--- src/rtl/decode_exec_unit.sv ---
// rtl/decode_exec_unit.sv - RV32 decoder, immediate generator and ALU with registered result
module decode_exec_unit #(
  parameter int XLEN = 32
) (
  input  logic            clk,
  input  logic            rst_n,
  input  logic [31:0]     instr,
  input  logic [XLEN-1:0] rdata1,
  input  logic [XLEN-1:0] rdata2,
  output logic [3:0]      alu_sel,
  output logic            alu_src,
  output logic            mem_wen,
  output logic            reg_wen,
  output logic            branch,
  output logic            illegal,
  output logic [1:0]      imm_src,
  output logic            reg_wdata_src,
  output logic [XLEN-1:0] imm_ext,
  output logic [XLEN-1:0] alu_res,
  output logic            res_is_0,
  output logic [XLEN-1:0] alu_res_q,
  output logic            res_is_0_q
);

  localparam logic [3:0] ALU_ADD  = 4'd0;
  localparam logic [3:0] ALU_SUB  = 4'd1;
  localparam logic [3:0] ALU_AND  = 4'd2;
  localparam logic [3:0] ALU_OR   = 4'd3;
  localparam logic [3:0] ALU_XOR  = 4'd4;
  localparam logic [3:0] ALU_SLT  = 4'd5;
  localparam logic [3:0] ALU_SLTU = 4'd6;
  localparam logic [3:0] ALU_SLL  = 4'd7;
  localparam logic [3:0] ALU_SRL  = 4'd8;
  localparam logic [3:0] ALU_SRA  = 4'd9;

  localparam logic [6:0] OPC_OP     = 7'b0110011;
  localparam logic [6:0] OPC_OP_IMM = 7'b0010011;
  localparam logic [6:0] OPC_LOAD   = 7'b0000011;
  localparam logic [6:0] OPC_STORE  = 7'b0100011;
  localparam logic [6:0] OPC_BRANCH = 7'b1100011;

  logic [6:0] opcode;
  logic [2:0] funct3;
  logic       unused_rs1;
  assign opcode     = instr[6:0];
  assign funct3     = instr[14:12];
  assign unused_rs1 = ^instr[19:15];

  // alt selects SUB for funct3=000 and SRA for funct3=101
  function automatic logic [3:0] f3_to_alu(input logic [2:0] f3, input logic alt);
    case (f3)
      3'b000:  f3_to_alu = alt ? ALU_SUB : ALU_ADD;
      3'b001:  f3_to_alu = ALU_SLL;
      3'b010:  f3_to_alu = ALU_SLT;
      3'b011:  f3_to_alu = ALU_SLTU;
      3'b100:  f3_to_alu = ALU_XOR;
      3'b101:  f3_to_alu = alt ? ALU_SRA : ALU_SRL;
      3'b110:  f3_to_alu = ALU_OR;
      default: f3_to_alu = ALU_AND;
    endcase
  endfunction

  always_comb begin
    alu_sel       = ALU_ADD;
    alu_src       = 1'b0;
    mem_wen       = 1'b0;
    reg_wen       = 1'b0;
    branch        = 1'b0;
    illegal       = 1'b0;
    imm_src       = 2'b00;
    reg_wdata_src = 1'b0;
    case (opcode)
      OPC_OP: begin
        reg_wen = 1'b1;
        alu_sel = f3_to_alu(funct3, instr[30]);
      end
      OPC_OP_IMM: begin
        reg_wen = 1'b1;
        alu_src = 1'b1;
        alu_sel = f3_to_alu(funct3, (funct3 == 3'b101) && instr[30]);
      end
      OPC_LOAD: begin
        reg_wen       = 1'b1;
        alu_src       = 1'b1;
        reg_wdata_src = 1'b1;
      end
      OPC_STORE: begin
        mem_wen = 1'b1;
        alu_src = 1'b1;
        imm_src = 2'b01;
      end
      OPC_BRANCH: begin
        branch  = 1'b1;
        alu_sel = ALU_SUB;
        imm_src = 2'b10;
      end
      default: illegal = 1'b1;
    endcase
  end

  always_comb begin
    imm_ext = '0;
    if (!illegal) begin
      case (imm_src)
        2'b00:   imm_ext = {{(XLEN-12){instr[31]}}, instr[31:20]};
        2'b01:   imm_ext = {{(XLEN-12){instr[31]}}, instr[31:25], instr[11:7]};
        2'b10:   imm_ext = {{(XLEN-13){instr[31]}}, instr[31], instr[7],
                            instr[30:25], instr[11:8], 1'b0};
        default: imm_ext = '0;
      endcase
    end
  end

  logic [XLEN-1:0] op_b;
  logic [4:0]      shamt;
  assign op_b  = alu_src ? imm_ext : rdata2;
  assign shamt = op_b[4:0];

  always_comb begin
    alu_res = '0;
    case (alu_sel)
      ALU_ADD:  alu_res = rdata1 + op_b;
      ALU_SUB:  alu_res = rdata1 - op_b;
      ALU_AND:  alu_res = rdata1 & op_b;
      ALU_OR:   alu_res = rdata1 | op_b;
      ALU_XOR:  alu_res = rdata1 ^ op_b;
      ALU_SLT:  alu_res = {{(XLEN-1){1'b0}}, $signed(rdata1) < $signed(op_b)};
      ALU_SLTU: alu_res = {{(XLEN-1){1'b0}}, rdata1 < op_b};
      ALU_SLL:  alu_res = rdata1 << shamt;
      ALU_SRL:  alu_res = rdata1 >> shamt;
      ALU_SRA:  alu_res = $signed(rdata1) >>> shamt;
      default:  alu_res = '0;
    endcase
  end

  assign res_is_0 = (alu_res == '0);

  logic [XLEN-1:0] alu_res_d;
  logic            res_is_0_d;
  assign alu_res_d  = alu_res;
  assign res_is_0_d = res_is_0;

  always_ff @(posedge clk) begin
    if (!rst_n) begin
      alu_res_q  <= '0;
      res_is_0_q <= 1'b1;
    end else begin
      alu_res_q  <= alu_res_d;
      res_is_0_q <= res_is_0_d;
    end
  end

endmodule

--- config.mk ---
export PLATFORM = asap7
export DESIGN_NAME = decode_exec_unit
export DESIGN_NICKNAME = d
export VERILOG_FILES = /design/src/rtl/decode_exec_unit.sv
export SDC_FILE = /design/constraint.sdc
export NUM_CORES = 1
export LEC_CHECK = 0
export BUFFER_PORTS_ARGS = -buffer_cell BUFx2_ASAP7_75t_R
export CAP_MARGIN = 20
export CORE_MARGIN = 3
export CORE_UTILIZATION = 25
export CORNER = TC
export DETAILED_ROUTE_END_ITERATION = 7
export PLACE_DENSITY = 0.47
export SYNTH_ARGS = -nofsm -noshare
export SYNTH_HDL_FRONTEND = slang
export SYNTH_SLANG_ARGS = --single-unit
--- constraint.sdc ---
# times in ps, capacitances in fF
create_clock -name clk -period 1240 [get_ports clk]
set_input_delay 62 -clock clk [delete_from_list [all_inputs] [get_ports clk]]
set_output_delay 62 -clock clk [all_outputs]
set_load 5 [all_outputs]
After elaboration in Yosys (flattened, before gate mapping)
Cells that the tools add are included.
{"block": "totals", "output_inout_bits": 110, "regBits": 33}
{"block": "classes", "mux": 18, "eq_ne": 22, "n_reduce_logical": 8, "n_lt_le_gt_ge": 2, "addsub": 2, "bitwise": 3, "shift": 3}
{"operator": "$pmux W32 S10", "count": 1}
{"operator": "$pmux W32 S3", "count": 1}
{"operator": "$lt A32 B32 Y1", "count": 2}
{"operator": "$mux W32", "count": 2}
{"operator": "$pmux W4 S7", "count": 2}
{"operator": "$add A32 B32 Y32", "count": 1}
{"operator": "$and A32 B32 Y32", "count": 1}
{"operator": "$logic_not A32 Y1", "count": 1}
{"operator": "$or A32 B32 Y32", "count": 1}
{"operator": "$shl A32 B5 Y32", "count": 1}
{"operator": "$shr A32 B5 Y32", "count": 1}
{"operator": "$sshr A32 B5 Y32", "count": 1}
{"operator": "$sub A32 B32 Y32", "count": 1}
{"operator": "$xor A32 B32 Y32", "count": 1}
{"operator": "$eq A4 B3 Y1 const B", "count": 4}
{"operator": "$eq A7 B6 Y1 const B", "count": 2}
{"operator": "$pmux W4 S3", "count": 1}
{"operator": "$mux W1", "count": 10}
{"operator": "$eq A3 B3 Y1 const B", "count": 3}
{"operator": "$eq A4 B2 Y1 const B", "count": 2}
{"operator": "$eq A4 B4 Y1 const B", "count": 2}
{"operator": "$eq A7 B2 Y1 const B", "count": 1}
{"operator": "$eq A7 B5 Y1 const B", "count": 1}
{"operator": "$eq A7 B7 Y1 const B", "count": 1}
{"operator": "other kinds (12)", "count": 14}

Logic depth before layout (Yosys ltp)
Gate-level depths: netlist of the first run.
{"block": "logic_depth", "word_depth": 9, "mapped_depth": 22, "ltp_nobuf": 17}

Worst setup path after synthesis of the first run
No wires, ideal clock.
{"block": "synth_path", "kind": "input to output", "startpoint": "input port instr[5]", "endpoint": "output port res_is_0", "path_stages": 21, "slack_ps": 475.4, "t_arrival_ps": 702.6, "t_required_ps": 1178.0, "path_cell_list": "BUFx6f -> INVx1 -> OA211x2 -> BUFx2 -> OA31x2 -> INVx2 -> BUFx2 -> BUFx2 -> BUFx2 -> FAx1 -> OR3x1 -> OA211x2 -> OA22x2 -> AO221x1 -> OAI21x1 -> OA211x2 -> OA211x2 -> AND5x1 -> AND5x1 -> AND5x1 -> AND2x2"}
{"block": "synth_between", "elab_chain_len": 9}
{"element": "start, declared", "line": "7", "text": "input logic [31:0] instr,"}
{"element": "$eq A7 B7 Y1 or $eq A7 B6 Y1 (tied branches)", "line": "72", "text": "case (opcode)"}
{"element": "$pmux W2 S2", "line": "72"}
{"element": "$eq A2 B2 Y1 (tied with other cells)", "line": "104", "text": "case (imm_src)"}
{"element": "$pmux W32 S3", "line": "104"}
{"element": "$mux W32", "line": "103", "text": "if (!illegal) begin"}
{"element": "$mux W32", "line": "116", "text": "assign op_b = alu_src ? imm_ext : rdata2;"}
{"element": "$sub A32 B32 Y32 (tied with other cells)", "line": "123", "text": "ALU_SUB: alu_res = rdata1 - op_b;"}
{"element": "$pmux W32 S10 (*)", "line": "121", "text": "case (alu_sel)"}
{"element": "$logic_not A32 Y1 (*)", "line": "136", "text": "assign res_is_0 = (alu_res == '0);"}
{"element": "end, declared", "line": "20", "text": "output logic res_is_0,"}
Mark *: on every way between the ends. The rest lies on a longest branch, timed or not.

Worst setup path in the final report of the first run
{"block": "layout_path", "startpoint": "input port instr[4]", "endpoint": "output port res_is_0"}
The elaborated chain is that of the path after synthesis.

==> results.ini, run 1 <==
[global_routing]
grt_max_degree=94
grt.overflow.total=0
grt_pass1_wl_um=14000
grt_use_total=0.0879
grt_pass1_vias=19800

[floorplanning]
start_util=0.254
die_width_um=36.4
core.rowCount=111
fp.dieH_um=36.4
die-area_um2=1320
ios=208
coreArea_um2=910

[placed_design]
io_buffers=202
dp_cells=2424
dp_hpwl_um=8230
finalWeightedCongestion=0.669
post-place-ws_ps=233

[route]
wl_per_cell_um=4.23
ant_nets=0
vias=23800
drtPass1Iterations=6
drt_iter0_drc=657
drcViolationCount=0
wl_um=10300
vias_per_cell=9.80

[setup_path]
arrival_ps=944
cp.required_ps=1178
startpoint=instr[4]
path_class=in2out
startpoint_type=primary input
cpMaxStageDelayCell=AO31x2
cpMostUsedCell=AND5x1
path_max_fanout=35
end_kind=output pin
slowest_delay_ps=100
path_cells=BUFx2, AO21x1, BUFx3, OR3x2, INVx2, AO31x2, OR2x2, FAx1, INVx1, MAJx2, MAJx2, AOI221x1, OAI21x1, AND5x1, AO21x1, AND4x1, AND5x1, AND5x1, AND2x2, BUFx2

[clock_network]
cts_inserted_buffers=5
postCtsHoldBufs=0
cts_root_buffer=BUFx8
cts-htree-levels=2
cts.reportedPaths.clkPinSlew_ps=15
cts_setup_buffers=0
cts.sinks=33
cts_resized=0
clock_path_buffers=2
cts_tree=done

[finish]
antenna_cells=0
finalNetCount=2253
drive_gt1_frac=0.432
area_delta_synth_final_pct=4.36
n_fill_cell=4324
final_cells=2432

[synthesis]
async_flop_share=0
yosysWarnings=1
synth_nets=2241
yosys.cell_types.count=45
syn_avg_cell_area_um2=0.108
yosysSeqAreaShare=0.0417
synth_ff_type=DFFHQNx1
synthesis.area_um2=231
synth-seq-cells=33
syn_inst=2141

[timing]
fin_crit_sh=0.812
report.final.hold_viol_count=0
tns_ps=0
setup_viol=0
fin_crit_ps=1006
final.setup.worst_slack_ps=234
drv_slew=0
rsz0062_at_grt=false
max-slew-margin-rel=0.195
fmaxAchievable_mhz=994
worst_pin_slew_ps=258

[flow_run]
max_cap_viol_count=0

[worst_hold_path]
hp-start=rst_n
worstHoldPathType=in2reg

[outcome]
status=finished, final reports clean

[power_and_ir_drop]
p_leak_nw=189
worst_ir_drop_vdd_mv=0.550
power-per-cell-area_nw_per_um2=1390

[registers in the layout, indices dropped and copies added, names as in the netlist]
register / count
res_is_0_q: 1
alu_res_q: 32
[cell usage after synthesis (all sizes together) (15+ instances only)]
master,number,area (um^2)
OAI21,51,5.95
OR3,98,8.59
OR4,35,3.57
OA22,15,2.19
AO21,204,17.8
MAJ,46,6.04
DFFHQN,33,9.62
NOR2,53,4.64
AOI221,26,5.31
AO31,35,8.16
OR2,56,4.90
AO211,16,3.73
OA21,98,10.0
NAND2,116,10.1
INV,152,6.68
AO22,33,4.33
BUF,216,16.2
AND2,223,19.5
AOI22,42,6.12
AOI211,26,4.55
AOI21,41,4.78
OA211,97,11.3
AND3,111,9.71
AO32,32,3.73
AO221,60,8.75
AND5,30,3.50
XNOR2,37,5.93
OA31,39,8.53
AND4,45,4.59
[cell usage in the layout, fill, tap and decap left out, types with 33 or more instances in the layout]
master      n
AND2x2    223
AND3x1    111
AND4x1     45
AO21x1    204
AO221x1    60
AO22x1     33
AO31x2     35
AOI21x1    41
AOI22x1    42
BUFx2     202
DFFHQNx1   33
INVx1     150
MAJx2      46
NAND2x1   116
NOR2x1     53
OA211x2    97
OA21x2     98
OA31x2     39
OAI21x1    51
OR2x2      56
OR3x1      97
OR4x1      35
XNOR2x2    37
[layout make-up]
cell class                      instances  area [um^2]  area share
Timing Repair Buffer                  221         16.4      0.0683
Multi-Input combinational cell       1740          198       0.823
Tap cell                              278         8.11      0.0337
Inverter                              152         6.68      0.0277
Clock buffer                            8         1.72     0.00715
Sequential cell                        33         9.62      0.0400
[layer usage]
layer	wire length [um]	global-route usage	part of all wire
M6	1	0.0000922	0.000097
M7	17	0.000756	0.0017
M5	433	0.0226	0.042
M2	3650	0.193	0.35
M4	1450	0.0383	0.14
M3	4740	0.173	0.46
[worst paths after layout]
kind                  endpoint  slack, ps  cells after the start
max                   res_is_0        234                     20
min   alu_res_q[30]$_SDFF_PN0_         67                      2
[worst max-delay path, delay by kind of cell]
kind	cells	cell delay, ps
AO/OA/AOI/OAI	5	222
adder cells (fa/ha/maj)	3	96
buffers and inverters	5	231
AND/OR/NAND/NOR	7	315
[power breakdown]
part / total (mW) / internal (mW) / switching (mW)
clock: 0.0410 / 0.0285 / 0.0125
sequential: 0.0379 / 0.0368 / 0.00104
combinational: 0.255 / 0.103 / 0.153
[metrics by stage]
step	total power, mW	util	hold WS, ps	instance area, um^2
after CTS	0.333	0.265	67.6	241
after floorplan	0.242	-	63.9	231
after global placement	0.290	0.263	122	239
after detailed placement	0.291	0.263	124	239
final	0.334	0.265	66.6	241
after global routing	0.344	0.265	69.7	241
[cells by family (layout without fill, tap and decap cells)]
kind of cell / count (synthesis) / count (layout) / synth area share
flops: 33 / 33 / 0.0417
fa+ha+maj: 48 / 48 / 0.0279
simple gates: 796 / 796 / 0.318
compound gates: 847 / 847 / 0.479
xor+xnor: 49 / 49 / 0.0341
buf+inv: 368 / 381 / 0.0993
Power figures use the tool's default switching activity.
==> run 2: changes to the inputs <==
==> constraint.sdc (replaced) <==
# times in ps, capacitances in fF
create_clock -name clk -period 1050 [get_ports clk]
set_input_delay 52.5 -clock clk [delete_from_list [all_inputs] [get_ports clk]]
set_output_delay 52.5 -clock clk [all_outputs]
set_load 5 [all_outputs]
==> results.ini, run 2 (synthesis gave the netlist of run 1 again) <==
[timing]
worst_pin_slew_ps=256
setup_viol=0
fmaxAchievable_mhz=1100
rsz0062_at_grt=false
final.setup.worst_slack_ps=144
fin_crit_sh=0.863
report.final.hold_viol_count=0
fin_crit_ps=906
drv_slew=0
tns_ps=0
max-slew-margin-rel=0.200

[clock_network]
cts_resized=0
cts_tree=done
clock_path_buffers=2
cts_inserted_buffers=5
cts_setup_buffers=0
cts_root_buffer=BUFx8
cts.reportedPaths.clkPinSlew_ps=14
cts.sinks=33
cts-htree-levels=2
postCtsHoldBufs=0

[finish]
multiInputGateArea_um2=198
mostFrequentLayoutCells=AND2x2 (223), AO21x1 (204), BUFx2 (203)
final_common_cell=AND2x2
reg_top3=alu_res_q: 32 flops, res_is_0_q: 1 flops
largest_reg_flops=32
antenna_cells=0
stdcell_area_um2=241
drive_gt1_frac=0.434
top_register=alu_res_q
n_fill_cell=4273
regArea_um2=9.62
utilization=0.265
finalNetCount=2260
area_delta_synth_final_pct=4.43

[placed_design]
placed_cell_area_um2=240
dp_hpwl_um=8300
finalWeightedCongestion=0.670
post-place-ws_ps=156
io_buffers=202

[worst_hold_path]
hp-start=rst_n
worstHoldPathType=in2reg

[power_and_ir_drop]
power_uw=381
worst_ir_drop_vdd_mv=0.588
p_leak_nw=189
power-per-cell-area_nw_per_um2=1580

[route]
drtPass1Iterations=4
drcViolationCount=0
vias_per_cell=9.81
wl_per_cell_um=4.24
ant_nets=0
vias=23900
routed-wl-m4_um=1560
wl_um=10300
route.m3.wl_um=4810
drt_iter0_drc=639
m2Wirelength_um=3540

[setup_path]
path_cells=BUFx2, INVx1, AND3x1, OA31x2, INVx2, FAx1, OR2x2, OA211x2, OAI22x1, OAI21x1, OA211x2, OA211x2, AO21x1, AND4x1, AND5x1, AND5x1, AND2x2, BUFx2
cpMostUsedCell=OA211x2
path_class=in2out
path_max_fanout=21
startpoint=instr[4]
arrival_ps=853
startpoint_type=primary input
end_kind=output pin
cp.required_ps=998
cpMaxStageDelayCell=OA31x2
slowest_delay_ps=75

[floorplanning]
start_util=0.254
core.rowCount=111
ios=208
die-area_um2=1320
fp.dieH_um=36.4
die_width_um=36.4
coreArea_um2=910

[global_routing]
grt_pass1_vias=19800
grt_pass1_wl_um=14100
grt_use_total=0.0883
grt_max_degree=54
grt.overflow.total=0

[flow_run]
max_cap_viol_count=0

[outcome]
status=finished, final reports clean

[run 2: power breakdown]
part	leakage (nW)	total [mW]	switching, mW	internal [mW]
logic	180	0.303	0.181	0.121
registers	7.55	0.0447	0.00123	0.0435
clock network	1.48	0.0335	0.0143	0.0192
total	189	0.381	0.197	0.184
[run 2: layout make-up]
class                           count  area share
Multi-Input combinational cell   1740       0.823
Timing Repair Buffer              228      0.0713
Sequential cell                    33      0.0400
Tap cell                          278      0.0337
Inverter                          152      0.0277
Clock buffer                        7     0.00442
Clock inverter                      1    0.000303
[run 2: critical path: cells and delay by family]
kind / cells / cell delay, ps
simple gates: 6 / 249
buf+inv: 4 / 195
fa+ha+maj: 1 / 63
compound gates: 7 / 280
[run 2: layer usage]
| metal | vias up | GRT usage | share of wire |
|---|---|---|---|
| M1 | 8105 | - | - |
| M2 | 13300 | 0.190 | 0.34 |
| M3 | 2238 | 0.175 | 0.47 |
| M4 | 242 | 0.0427 | 0.15 |
| M5 | 8 | 0.0205 | 0.039 |
| M6 | 0 | 0 | 0.00039 |
| M7 | - | 0 | 0 |
[run 2: metrics by stage]
step	hold slack, ps	std cells
after floorplan	54.4	2141
final	60.4	2439
after CTS	60.3	2439
after global placement	112	2431
after global routing	63.8	2439
after detailed placement	115	2431
[run 2: path summary, 6_finish.rpt]
| check | endpoint | slack [ps] | cells after the start |
|---|---|---|---|
| max | res_is_0 | 144 | 18 |
| min | alu_res_q[30]$_SDFF_PN0_ | 60 | 2 |
==> run 3: changes to the inputs <==
--- a/config.mk
+++ b/config.mk
@@ -10,6 +10,7 @@
 export CORE_MARGIN = 3
 export CORE_UTILIZATION = 25
 export CORNER = TC
+export CTS_BUF_LIST = BUFx8_ASAP7_75t_R
 export DETAILED_ROUTE_END_ITERATION = 7
 export PLACE_DENSITY = 0.47
 export SYNTH_ARGS = -nofsm -noshare
==> results.ini, run 3 (synthesis gave the netlist of run 1 again) <==
[placed_design]
finalWeightedCongestion=0.670
dp_hpwl_um=8300
io_buffers=202

[route]
drtPass1Iterations=6
m2Wirelength_um=3570
wl_per_cell_um=4.23
route.m3.wl_um=4820
wl_um=10300
vias_per_cell=9.79
routed-wl-m4_um=1540
drcViolationCount=0
drt_iter0_drc=640
vias=23900
ant_nets=0

[timing]
fin_crit_sh=0.865
report.final.hold_viol_count=0
worst_pin_slew_ps=254
max-slew-margin-rel=0.208
fin_crit_ps=908
rsz0062_at_grt=false
drv_slew=0
tns_ps=0
setup_viol=0
fmaxAchievable_mhz=1100

[clock_network]
cts_inserted_buffers=5
cts_resized=0
postCtsHoldBufs=0
cts_root_buffer=BUFx8
cts-htree-levels=2
cts.sinks=33
clock_path_buffers=2
cts_tree=done
cts.reportedPaths.clkPinSlew_ps=14
cts_setup_buffers=0

[setup_path]
cpMostUsedCell=OA211x2
end_kind=output pin
slowest_delay_ps=76
critPathTopFamily=compound AO/OA/AOI/OAI gates
arrival_ps=855
cp_num_buf_inv=4
path_max_fanout=21
path_class=in2out
cp.depth=18
path_cells=BUFx2, INVx1, AND3x1, OA31x2, INVx2, FAx1, OR2x2, OA211x2, OAI22x1, OAI21x1, OA211x2, OA211x2, AO21x1, AND4x1, AND5x1, AND5x1, AND2x2, BUFx2
cpMaxStageDelayCell=OA31x2
cp.required_ps=998
startpoint_type=primary input

[finish]
final_common_cell=AND2x2
mostFrequentLayoutCells=AND2x2 (223), AO21x1 (204), BUFx2 (202)
reg_top3=alu_res_q: 32 flops, res_is_0_q: 1 flops
area_delta_synth_final_pct=4.44
finalNetCount=2260
top_register=alu_res_q
antenna_cells=0
utilization=0.265
largest_reg_flops=32
drive_gt1_frac=0.434

[global_routing]
grt_use_total=0.0883
grt_max_degree=54
grt.overflow.total=0
grt_pass1_wl_um=14100
grt_pass1_vias=19800

[floorplanning]
start_util=0.254
die_width_um=36.4
core.rowCount=111
fp.dieH_um=36.4
ios=208
die-area_um2=1320
coreArea_um2=910

[power_and_ir_drop]
worst_ir_drop_vdd_mv=0.586
p_leak_nw=189
power-per-cell-area_nw_per_um2=1580

[worst_hold_path]
hold_depth=2
hp-start=rst_n
holdPathEnd=alu_res_q[30]$_SDFF_PN0_
worstHoldPathType=in2reg

[outcome]
status=finished, final reports clean

[flow_run]
max_cap_viol_count=0

## run 3: routing by layer
metal,vias to the layer above,global-route usage,part of all wire
M7,-,0,0
M6,0,0,0.000097
M5,8,0.0205,0.039
M4,232,0.0427,0.15
M3,2229,0.175,0.47
M2,13300,0.190,0.35
M1,8105,-,-
## run 3: layout make-up
cell class | count | area [um^2]
Clock buffer | 6 | 1.05
Multi-Input combinational cell | 1740 | 198
Inverter | 152 | 6.68
Timing Repair Buffer | 228 | 17.2
Sequential cell | 33 | 9.62
Fill cell | 4269 | 669
Clock inverter | 2 | 0.117
Tap cell | 278 | 8.11
## run 3: how the worst max path moves through the flow
stage,startpoint,end,slack (ps)
global placement,instr[4],res_is_0,154
detailed placement,instr[4],res_is_0,156
finish,instr[4],res_is_0,142
CTS,instr[4],res_is_0,156
floorplan,instr[5],res_is_0,304
global route,instr[4],res_is_0,123
## run 3: metrics by stage
step	instances	hold slack [ps]	setup slack (ps)	total power [mW]	instance area (um^2)
after floorplan	2141	54.4	304	0.285	231
after global placement	2431	112	154	0.344	240
after detailed placement	2431	115	156	0.345	240
after CTS	2439	60.3	156	0.380	241
after global routing	2439	63.6	123	0.393	241
final	2439	60.5	142	0.382	241
## run 3: power by group
group | switching, mW | total [mW] | leakage [nW] | internal [mW]
Combinational | 0.181 | 0.303 | 180 | 0.121
Clock | 0.0142 | 0.0341 | 1.53 | 0.0199
Sequential | 0.00122 | 0.0447 | 7.55 | 0.0435
